[config.mk]
export PLATFORM = asap7
export DESIGN_NAME = mem_arbiter
export DESIGN_NICKNAME = d
export VERILOG_FILES = /design/src/rtl/mem_arbiter.sv
export SDC_FILE = /design/constraint.sdc
export NUM_CORES = 1
export LEC_CHECK = 0
export ABC_AREA = 1
export BUFFER_PORTS_ARGS = -buffer_cell BUFx4_ASAP7_75t_R
export CAP_MARGIN = 20
export CORE_ASPECT_RATIO = 0.8
export CORE_MARGIN = 2
export CORE_UTILIZATION = 58
export CORNER = TC
export CTS_CLUSTER_DIAMETER = 15
export CTS_CLUSTER_SIZE = 28
export DETAILED_ROUTE_END_ITERATION = 12
export PLACE_DENSITY = 0.83
export SYNTH_ARGS = -nofsm -noshare
export SYNTH_HDL_FRONTEND = slang
export SYNTH_SLANG_ARGS = --single-unit
[constraint.sdc]
# times in ps, capacitances in fF
create_clock -name iCLK -period 900 [get_ports iCLK]
set_input_delay 180 -clock iCLK [delete_from_list [all_inputs] [get_ports iCLK]]
set_output_delay 180 -clock iCLK [all_outputs]
set_load 2 [all_outputs]
[src/rtl/mem_arbiter.sv]
// Shares one RAM port between the I-cache and D-cache controllers.
// Define MEM_ARB_ROUND_ROBIN_EN for round-robin arbitration on ties.
module mem_arbiter #(
  parameter int ADDR_W = 32,
  parameter int DATA_W = 32
) (
  input  logic              iCLK,
  input  logic              iRST,
  input  logic [ADDR_W-1:0] ic_addr,
  input  logic              ic_MemRead,
  output logic [DATA_W-1:0] ic_rdata,
  output logic              ic_ready,
  input  logic [ADDR_W-1:0] dc_addr,
  input  logic [ADDR_W-1:0] dc_wb_addr,
  input  logic [DATA_W-1:0] dc_wdata,
  input  logic              dc_MemRead,
  input  logic              dc_MemWrite,
  output logic [DATA_W-1:0] dc_rdata,
  output logic              dc_ready,
  output logic [ADDR_W-1:0] mem_addr,
  output logic [DATA_W-1:0] mem_wdata,
  output logic              mem_MemRead,
  output logic              mem_MemWrite,
  input  logic [DATA_W-1:0] mem_rdata,
  input  logic              mem_ready
);

  localparam logic [2:0] S_IDLE  = 3'd0;
  localparam logic [2:0] S_IC_RD = 3'd1;
  localparam logic [2:0] S_DC_WR = 3'd2;
  localparam logic [2:0] S_DC_RD = 3'd3;
  localparam logic [2:0] S_RESP  = 3'd4;

  logic [2:0]        state;
  logic              wb;
  logic [ADDR_W-1:0] fill_addr;
  logic              dc_req;
  logic              pick_dc;
  logic              done_ic;
  logic              done_dc;

  assign dc_req  = dc_MemRead | dc_MemWrite;
  assign done_ic = (state == S_IC_RD) && mem_ready;
  // DC_RD with the strobe low is the gap after a write-back
  assign done_dc = mem_ready &&
                   (((state == S_DC_WR) && !wb) ||
                    ((state == S_DC_RD) && mem_MemRead));

`ifdef MEM_ARB_ROUND_ROBIN_EN
  logic last_dc;

  assign pick_dc = dc_req && (!ic_MemRead || !last_dc);

  always_ff @(posedge iCLK or posedge iRST) begin
    if (iRST) begin
      last_dc <= 1'b0;
    end else if (done_ic) begin
      last_dc <= 1'b0;
    end else if (done_dc) begin
      last_dc <= 1'b1;
    end
  end
`else
  assign pick_dc = dc_req;
`endif

  always_ff @(posedge iCLK or posedge iRST) begin
    if (iRST) begin
      state        <= S_IDLE;
      wb           <= 1'b0;
      fill_addr    <= '0;
      mem_addr     <= '0;
      mem_wdata    <= '0;
      mem_MemRead  <= 1'b0;
      mem_MemWrite <= 1'b0;
      ic_rdata     <= '0;
      dc_rdata     <= '0;
      ic_ready     <= 1'b0;
      dc_ready     <= 1'b0;
    end else begin
      ic_ready <= done_ic;
      dc_ready <= done_dc;
      case (state)
        S_IDLE: begin
          if (pick_dc) begin
            wb           <= dc_MemWrite & dc_MemRead;
            fill_addr    <= dc_addr;
            mem_addr     <= (dc_MemWrite & dc_MemRead) ?
                            dc_wb_addr : dc_addr;
            mem_wdata    <= dc_wdata;
            mem_MemWrite <= dc_MemWrite;
            mem_MemRead  <= ~dc_MemWrite;
            state        <= dc_MemWrite ? S_DC_WR : S_DC_RD;
          end else if (ic_MemRead) begin
            mem_addr    <= ic_addr;
            mem_MemRead <= 1'b1;
            state       <= S_IC_RD;
          end
        end
        S_IC_RD: begin
          if (done_ic) begin
            ic_rdata    <= mem_rdata;
            mem_MemRead <= 1'b0;
            state       <= S_RESP;
          end
        end
        S_DC_WR: begin
          if (mem_ready) begin
            mem_MemWrite <= 1'b0;
            if (wb) begin
              mem_addr <= fill_addr;
              state    <= S_DC_RD;
            end else begin
              state <= S_RESP;
            end
          end
        end
        S_DC_RD: begin
          if (!mem_MemRead) begin
            mem_MemRead <= 1'b1;
          end else if (mem_ready) begin
            dc_rdata    <= mem_rdata;
            mem_MemRead <= 1'b0;
            state       <= S_RESP;
          end
        end
        S_RESP: state <= S_IDLE;
        default: state <= S_IDLE;
      endcase
    end
  end

endmodule

Yosys cells after proc, flatten, opt, wreduce, memory -nomap -nowiden
Index checks and enable logic that the tools add are counted.
- output and inout bits: 132
- word-level logic and storage cells: 64
- flip-flop bits (word level): 168
- input port bits: 166
- equality and inequality tests: 10
- bitwise gates (word level): 3
- reductions and logical operators: 16
- multiplexer cells: 24
- operator list (operator ; number):
    two-way mux 32 bit ; 5
    one-hot mux 32 bit (2 select lines) ; 1
    two-way mux 3 bit ; 7
    != test 2 bit, second input constant ; 6
    one-hot mux 3 bit (4 select lines) ; 1
    AND reduction 3 bit ; 3
    two-way mux 1 bit ; 8
    equality test 3 x 2 -> 1 bit, second input constant ; 2
    AND reduction 5 bit ; 1
    logical AND 1 bit ; 4
    AND reduction 2 bit ; 2
    AND reduction 4 bit ; 1
    equality test 3 x 1 -> 1 bit, second input constant ; 1
    zero test 3 bit ; 1
    != test 3 bit, second input constant ; 1
    one-hot mux 1 bit (3 select lines) ; 1
    nonzero test 3 bit ; 1
    one-hot mux 1 bit (2 select lines) ; 1
    nonzero test 2 bit ; 1
    AND 1 bit ; 1
    zero test 1 bit ; 1
    logical OR 1 bit ; 1
    inverter 1 bit ; 1
    OR 1 bit ; 1

Logic depth before layout (Yosys ltp)
Gate-level depths: netlist of the first run.
- word-level depth: 4
- gate-level depth with buffers: 9
- mapped depth without buffers: 7

Worst setup path before layout of the first run
No wires, ideal clock.
- path type: in2reg
- from: input port dc_MemRead
- to: register mem_addr[10]
- library setup time: 24.5 ps
- data required time: 875.5 ps
- data arrival time: 353.2 ps
- stages on the path: 9
- path buffers: 3
- path slack: 522.3 ps
- cells stage by stage: BUFx4f NOR2x2 NAND2x2 NOR2x2 NOR2x2 AND2x4 BUFx12f BUFx12f AOI21x1
- cells in the longest elaborated chain, start to end: 4
- elaborated cells between the ends (all ways): 7
- those cells by class: eq/ne (1); mux (3); bitwise (2); reduce/logical (1)
- RTL lines (what ; RTL line ; source):
    from (decl) ; 16 ; input logic dc_MemRead,
    AND 1 bit ; 88 ; mem_addr <= (dc_MemWrite & dc_MemRead) ?
    two-way mux 32 bit ; 88 ;
    two-way mux 32 bit ; 85 ; if (pick_dc) begin
    one-hot mux 32 bit (2 select lines) ; 83 ; case (state)
    to (signal assigned) ; 88 ;
    to (signal assigned) ; 95 ; mem_addr <= ic_addr;
    to (signal assigned) ; 111 ; mem_addr <= fill_addr;
    to (decl) ; 20 ; output logic [ADDR_W-1:0] mem_addr,
Several ways; a longest one is shown, not always the timed one.
A chain may end at the register's enable or synchronous reset.

Final worst setup path of the first run
- from: input port dc_MemWrite
- to: register fill_addr[10]
- cells in the longest elaborated chain, start to end: 2
- RTL lines (what ; RTL line ; source):
    from (decl) ; 17 ; input logic dc_MemWrite,
    OR 1 bit ; 42 ; assign dc_req = dc_MemRead | dc_MemWrite;
    AND reduction 2 bit (no source line) ; n/a ;
    to (signal assigned) ; 87 ; fill_addr <= dc_addr;
    to (decl) ; 36 ; logic [ADDR_W-1:0] fill_addr;
Every way passes these cells.

==> run_results.csv, run 1 <==
group,metric,value,unit
run_status,outcome,"finished, final reports clean",
power,ir_worst_vdd,0.00313,V
detailed_routing,antenna_left,0,
floorplanning,core-area,232,µm²
sta,worst_slew_pin_slew,264,ps
clock_network,path_clk_slew,17,ps
detailed_routing,drc,0,
floorplanning,fp.dieH,17.8,µm
clock_network,htreeDepth,4,
sta,final.setup.tns,0,ps
sta,rsz0062_at_grt,"false",
sta,finClkSkew,5.87,ps
clock_network,insertion_delay,86,ps
sta,maxSlewViolCount,0,
detailed_routing,wl,3330,µm
worst_setup_path,slowest_stage,"NAND2x2",
power,leakagePower,125,nW
clock_network,cts_buffers,17,
synth,synth_compound_area_share,23.6,%
finish,fin_nets,1651,
worst_setup_path,start_kind,"input pin",
detailed_routing,highest_layer,"M5",
floorplanning,pin_count,298,
sta,finalCritPeriodShare,62.5,%
worst_setup_path,crit_arrival,623,ps
floorplanning,initial_core_util,59.7,%
grt,grt_pass1_wl,5100,µm
worst_setup_path,cp.buffers_inverters,3,
finish,diodes,0,
floorplanning,dieArea,379,µm²
sta,worst_slack,337,ps
clock_network,ctsHoldBuffers,0,
clock_network,cts_root_buffer,"BUFx4",
clock_network,cts_setup_buffers,0,
sta,max_freq,1780,MHz
synth,syn_area_per_cell,0.131,µm²
detailed_routing,vias,10300,
detailed_routing,wl_m2,1130,µm
detailed_routing,viasPerCell,6.47,
worst_setup_path,crit_family,"buffers and inverters",
synth,synthFlopType,"DFFASRHQNx1",
grt,grt_usage,10.5,%
place,gp_congestion,0.573,
clock_network,tritoncts,"built",
detailed_routing,dr.pass1.iters,4,
place,port_buffers,297,
synth,synth-simple-area-share,18.4,%
synth,synth_area,138,µm²
finish,areaGrowthSynthToFinish,29.6,%
power,power,1.27,mW
clock_network,clock_sinks,168,
floorplanning,row_count,50,
worst_setup_path,crit_fanout,63,
finish,drive_above_1_share,27.7,%
clock_network,cts_resized,0,
synth,synth_xor_area_share,0,%
min_path,worstHoldPathType,"reg2reg",
synth,yosysWarnings,1,
grt,overflow,0,
place,place_inst,1566,
synth,synth_fa_ha_area_share,0,%
grt,first_global_vias,9420,
run,cap_violations,0,
power,powerDensity,7100,nW/µm²
finish,layout_commonest_cell,"BUFx4",
sta,slew_headroom,17.7,%
detailed_routing,drtIter0Drc,235,
finish,mostFrequentLayoutCells,"BUFx4, INVx1, DFFASRHQNx1, TIEHIx1, NAND2x1",
place,pre_cts_slack,273,ps
worst_setup_path,crit_required,960,ps
worst_setup_path,crit_type,"in2reg",
floorplanning,die_w,21.3,µm
clock_network,cts_buffer_depth,2,
sta,setup_viol,0,
finish,fin_cells,1596,
worst_setup_path,endpoint_kind,"flip-flop",
synth,async_flop_share,100,%
place,dpl.hpwl,2570,µm
sta,period_minus_slack,563,ps
synth,synth_seq_cells,168,
sta,hold_viol,0,
synth,synth.distinct_cells,24,
detailed_routing,post_drt_wl_per_cell,2.09,µm
worst_setup_path,crit_path_max_incr_delay,100,ps
detailed_routing,wl_m3,1440,µm
synth,synthCells,1059,
synth,seq_area_frac_synth,46.0,%
synth,synth_comb_area_leader,"compound AO/OA/AOI/OAI gates",
detailed_routing,wl_m4,512,µm
worst_setup_path,cp_cell_sequence,"BUFx4 -> NOR2x2 -> INVx2 -> NAND2x2 -> BUFx3 -> OA21x2",
grt,grt_max_degree,90,
## cell usage after synthesis, types with 5 or more instances
cell type,count,area (µm²)
NOR2x2,5,0.729
NAND2x1,136,11.9
NOR2x1,97,8.49
OA21x2,63,6.43
NAND2x2,5,0.729
DFFASRHQNx1,168,63.7
AND3x1,35,3.06
BUFx3,10,0.875
BUFx2,44,3.21
AO21x1,69,6.04
OAI21x1,38,4.43
AOI21x1,131,15.3
INVx1,236,10.3
## cells by family (layout without fill, tap and decap cells)
| group | after synthesis | in the layout |
|---|---|---|
| DFF | 168 | 168 |
| buffers and inverters | 305 | 575 |
| and+or+nand+nor | 281 | 281 |
| other | 1 | 168 |
| AOI/OAI and AO/OA | 304 | 304 |
## final cells by class
cell class | count | area (µm²)
Sequential cell | 168 | 63.7
Clock inverter | 13 | 2.29
Timing Repair Buffer | 305 | 31.1
Inverter | 240 | 10.6
Multi-Input combinational cell | 585 | 58.1
Tap cell | 100 | 2.92
Fill cell | 1236 | 52.4
Tie cell | 168 | 7.35
Clock buffer | 17 | 3.37
## sequential cells by signal (all words and copies together) (netlist names)
name and cells:
mem_MemRead 1, ic_ready 1, dc_ready 1, ic_rdata 32, state 3, mem_MemWrite 1
mem_wdata 32, wb 1, fill_addr 32, dc_rdata 32, mem_addr 32
## stage by stage
step                      hold slack [ps]  instance area [µm²]  utilization (%)
final                                57.0                  179             77.4
after global routing                 58.8                  179             77.4
after CTS                            57.4                  179             77.4
after detailed placement             57.9                  174             75.0
after global placement               56.4                  174             75.0
after floorplan                      54.1                  146                -
## path summary, 6_finish.rpt
path | from | endpoint | slack, ps | depth (start not counted)
worst max-delay path | dc_MemWrite | fill_addr[10]$_DFFE_PP0P_ | 337 | 6
worst min-delay path | dc_rdata[30]$_DFFE_PP0P_ | dc_rdata[30]$_DFFE_PP0P_ | 57 | 1
worst max register to register | state[1]$_DFFE_PP0P_ | fill_addr[10]$_DFFE_PP0P_ | 388 | 5
worst min register to register | dc_rdata[30]$_DFFE_PP0P_ | dc_rdata[30]$_DFFE_PP0P_ | 57 | 1
max in group asynchronous | iRST | mem_wdata[29]$_DFFE_PP0P_ | 596 | 3
min in group asynchronous | iRST | ic_rdata[23]$_DFFE_PP0P_ | 117 | 2
## power by group
part | switching [mW] | internal [mW] | leakage, nW
combinational | 0.360 | 0.305 | 88.9
clock | 0.0942 | 0.0875 | 6.84
sequential | 0.0478 | 0.379 | 29.6
## worst reg2reg max path, stage by stage (launching register included)
cell	delay [ps]
DFFASRHQNx1	86
NAND3x2	46
INVx2	62
NAND2x2	99
BUFx3	104
OA21x2	95
## per-layer routing
metal	vias to the layer above	GRT usage, %
M1	3907	-
M2	5418	22.6
M3	799	19.0
M4	195	5.85
M5	0	4.65
M6	0	0
M7	-	0
No activity file was read; power rests on OpenSTA's default activity.
==> run 2: changes to the inputs <==
Settings changed: CORE_UTILIZATION 58 to 49, PLACE_DENSITY 0.83 to 0.75.
Clock period 900 ps to 467 ps, I/O delays scaled along.
==> run 2 against run 1 <==
  * Count of clock-buffer cells in the layout up 9
  * Critical path depth rose by 1
  * Largest cell class unchanged
  * Highest routed layer unchanged
  * Clock skew barely moved
  * First-iteration DRC count decreased by 30%
  * Critical endpoint is now fill_addr[21]$_DFFE_PP0P_
==> run_results.csv, run 2 (same netlist as run 1, synthesis figures left out) <==
group,metric,value,unit
sta,finalCritPeriodShare,76.5,%
worst_setup_path,worstReg2RegEnd,"mem_addr[22]$_DFFE_PP0P_",
place,dpl.hpwl,2610,µm
floorplanning,pin_count,298,
detailed_routing,antenna_left,0,
finish,mostFrequentLayoutCells,"BUFx4, INVx1, DFFASRHQNx1, TIEHIx1, NAND2x1",
finish,drive_above_1_share,28.3,%
floorplanning,fp.dieH,19.0,µm
sta,maxSlewViolCount,0,
floorplanning,core-area,278,µm²
sta,final.setup.tns,0,ps
grt,overflow,0,
finish,fin_nets,1662,
worst_setup_path,crit_fanout,72,
sta,setup_viol,0,
finish,utilization,64.8,%
grt,grt_usage,9.70,%
clock_network,clock_sinks,168,
sta,hold_viol,0,
floorplanning,die_w,22.8,µm
clock_network,cts_buffer_depth,2,
finish,diodes,0,
detailed_routing,drc,0,
sta,rsz0062_at_grt,"false",
clock_network,tritoncts,"built",
grt,first_global_vias,9625,
finish,areaGrowthSynthToFinish,30.2,%
place,pre_cts_slack,72.0,ps
detailed_routing,post_drt_wl_per_cell,2.13,µm
detailed_routing,viasPerCell,6.31,
worst_setup_path,r2r_cells,7,
finish,nFillCells,1559,
sta,worst_slew_pin_slew,209,ps
power,ir_worst_vdd,0.00439,V
power,powerDensity,13700,nW/µm²
worst_setup_path,cp-startpoint,"dc_MemWrite",
sta,max_freq,2800,MHz
detailed_routing,vias,10200,
detailed_routing,drtIter0Drc,165,
run,cap_violations,0,
clock_network,cts_setup_buffers,0,
worst_setup_path,endpoint_kind,"flip-flop",
min_path,worstHoldPathType,"in2reg",
sta,worst_slack,110,ps
floorplanning,dieArea,434,µm²
grt,grt_max_degree,82,
clock_network,insertion_delay,85,ps
grt,grt_pass1_wl,5310,µm
sta,finClkSkew,5.90,ps
finish,stdcell_area,180,µm²
clock_network,htreeDepth,4,
place,port_buffers,297,
clock_network,cts_resized,0,
place,placed_area,175,µm²
finish,layout_commonest_cell,"BUFx4",
worst_setup_path,crit_end,"fill_addr[21]$_DFFE_PP0P_",
worst_setup_path,ff2ff_setup_slack,115,ps
worst_setup_path,crit_required,528,ps
worst_setup_path,rr_startpoint,"state[2]$_DFFE_PP0P_",
clock_network,path_clk_slew,18,ps
floorplanning,row_count,55,
place,gp_congestion,0.565,
worst_setup_path,start_kind,"input pin",
clock_network,ctsHoldBuffers,0,
sta,hold_ws,37.9,ps
sta,slew_headroom,34.7,%
worst_setup_path,crit_type,"in2reg",
worst_setup_path,crit_arrival,418,ps
clock_network,cts_root_buffer,"BUFx4",
power,leakagePower,128,nW
run_status,outcome,"finished, final reports clean",
floorplanning,initial_core_util,49.8,%
detailed_routing,wl,3440,µm
sta,period_minus_slack,357,ps
detailed_routing,dr.pass1.iters,4,
clock_network,cts_buffers,17,
-- run 2: cell count changes in the layout (fill, tap and decap cells not counted) --
cell and change:
BUFx6f +4, INVx4 -1, BUFx10 +4, BUFx3 +5, BUFx8 +1, BUFx2 +6
INVx6 -3, CKINVDCx6p67 -4
-- run 2: power by group --
| group | leakage, nW | switching, mW | internal [mW] |
|---|---|---|---|
| logic | 91.5 | 0.695 | 0.596 |
| registers | 29.6 | 0.0905 | 0.731 |
| clock network | 6.83 | 0.159 | 0.192 |
| total | 128 | 0.945 | 1.52 |
-- run 2: area by class of cell --
cell class	count	area [µm²]	share of cell area [%]
clock buffers	26	4.39	2.43
clock inverters	5	0.452	0.251
inverters	240	10.6	5.89
multi-input cells	585	58.1	32.2
flip-flops and latches	168	63.7	35.3
well taps	110	3.21	1.78
tie cells	168	7.35	4.07
repair buffers	316	32.5	18.0
-- run 2: how the worst min path moves through the flow --
| stage | depth (start not counted) | endpoint | from |
|---|---|---|---|
| floorplan | 1 | mem_MemWrite$_DFFE_PP0P_ | mem_MemWrite$_DFFE_PP0P_ |
| global placement | 1 | mem_MemWrite$_DFFE_PP0P_ | mem_MemWrite$_DFFE_PP0P_ |
| detailed placement | 1 | mem_MemWrite$_DFFE_PP0P_ | mem_MemWrite$_DFFE_PP0P_ |
| CTS | 3 | dc_rdata[31]$_DFFE_PP0P_ | mem_rdata[31] |
| global route | 2 | fill_addr[13]$_DFFE_PP0P_ | dc_addr[13] |
| finish | 2 | fill_addr[17]$_DFFE_PP0P_ | dc_addr[17] |
-- run 2: metal layers --
layer  global-route usage, %  vias to the layer above  routed length (µm)
M1                         -                     3930                   -
M2                      21.0                     5389                1210
M3                      17.9                      709                1530
M4                      5.39                      185                 487
M5                      3.82                        0                 215
M6                         0                        0                   0
M7                         0                        -                   0
-- run 2: stage by stage --
stage	instances	power, mW
after floorplan	1226	1.75
after global placement	1587	2.12
after detailed placement	1587	2.13
after CTS	1618	2.48
after global routing	1618	2.56
final	1618	2.46
-- run 2: critical path, cell delays in order --
cell and delay (ps):
BUFx4 32, NOR2x2 35, INVx2 67, NAND2x2 20
BUFx6f 35, NAND2x1 36, OA21x2 27
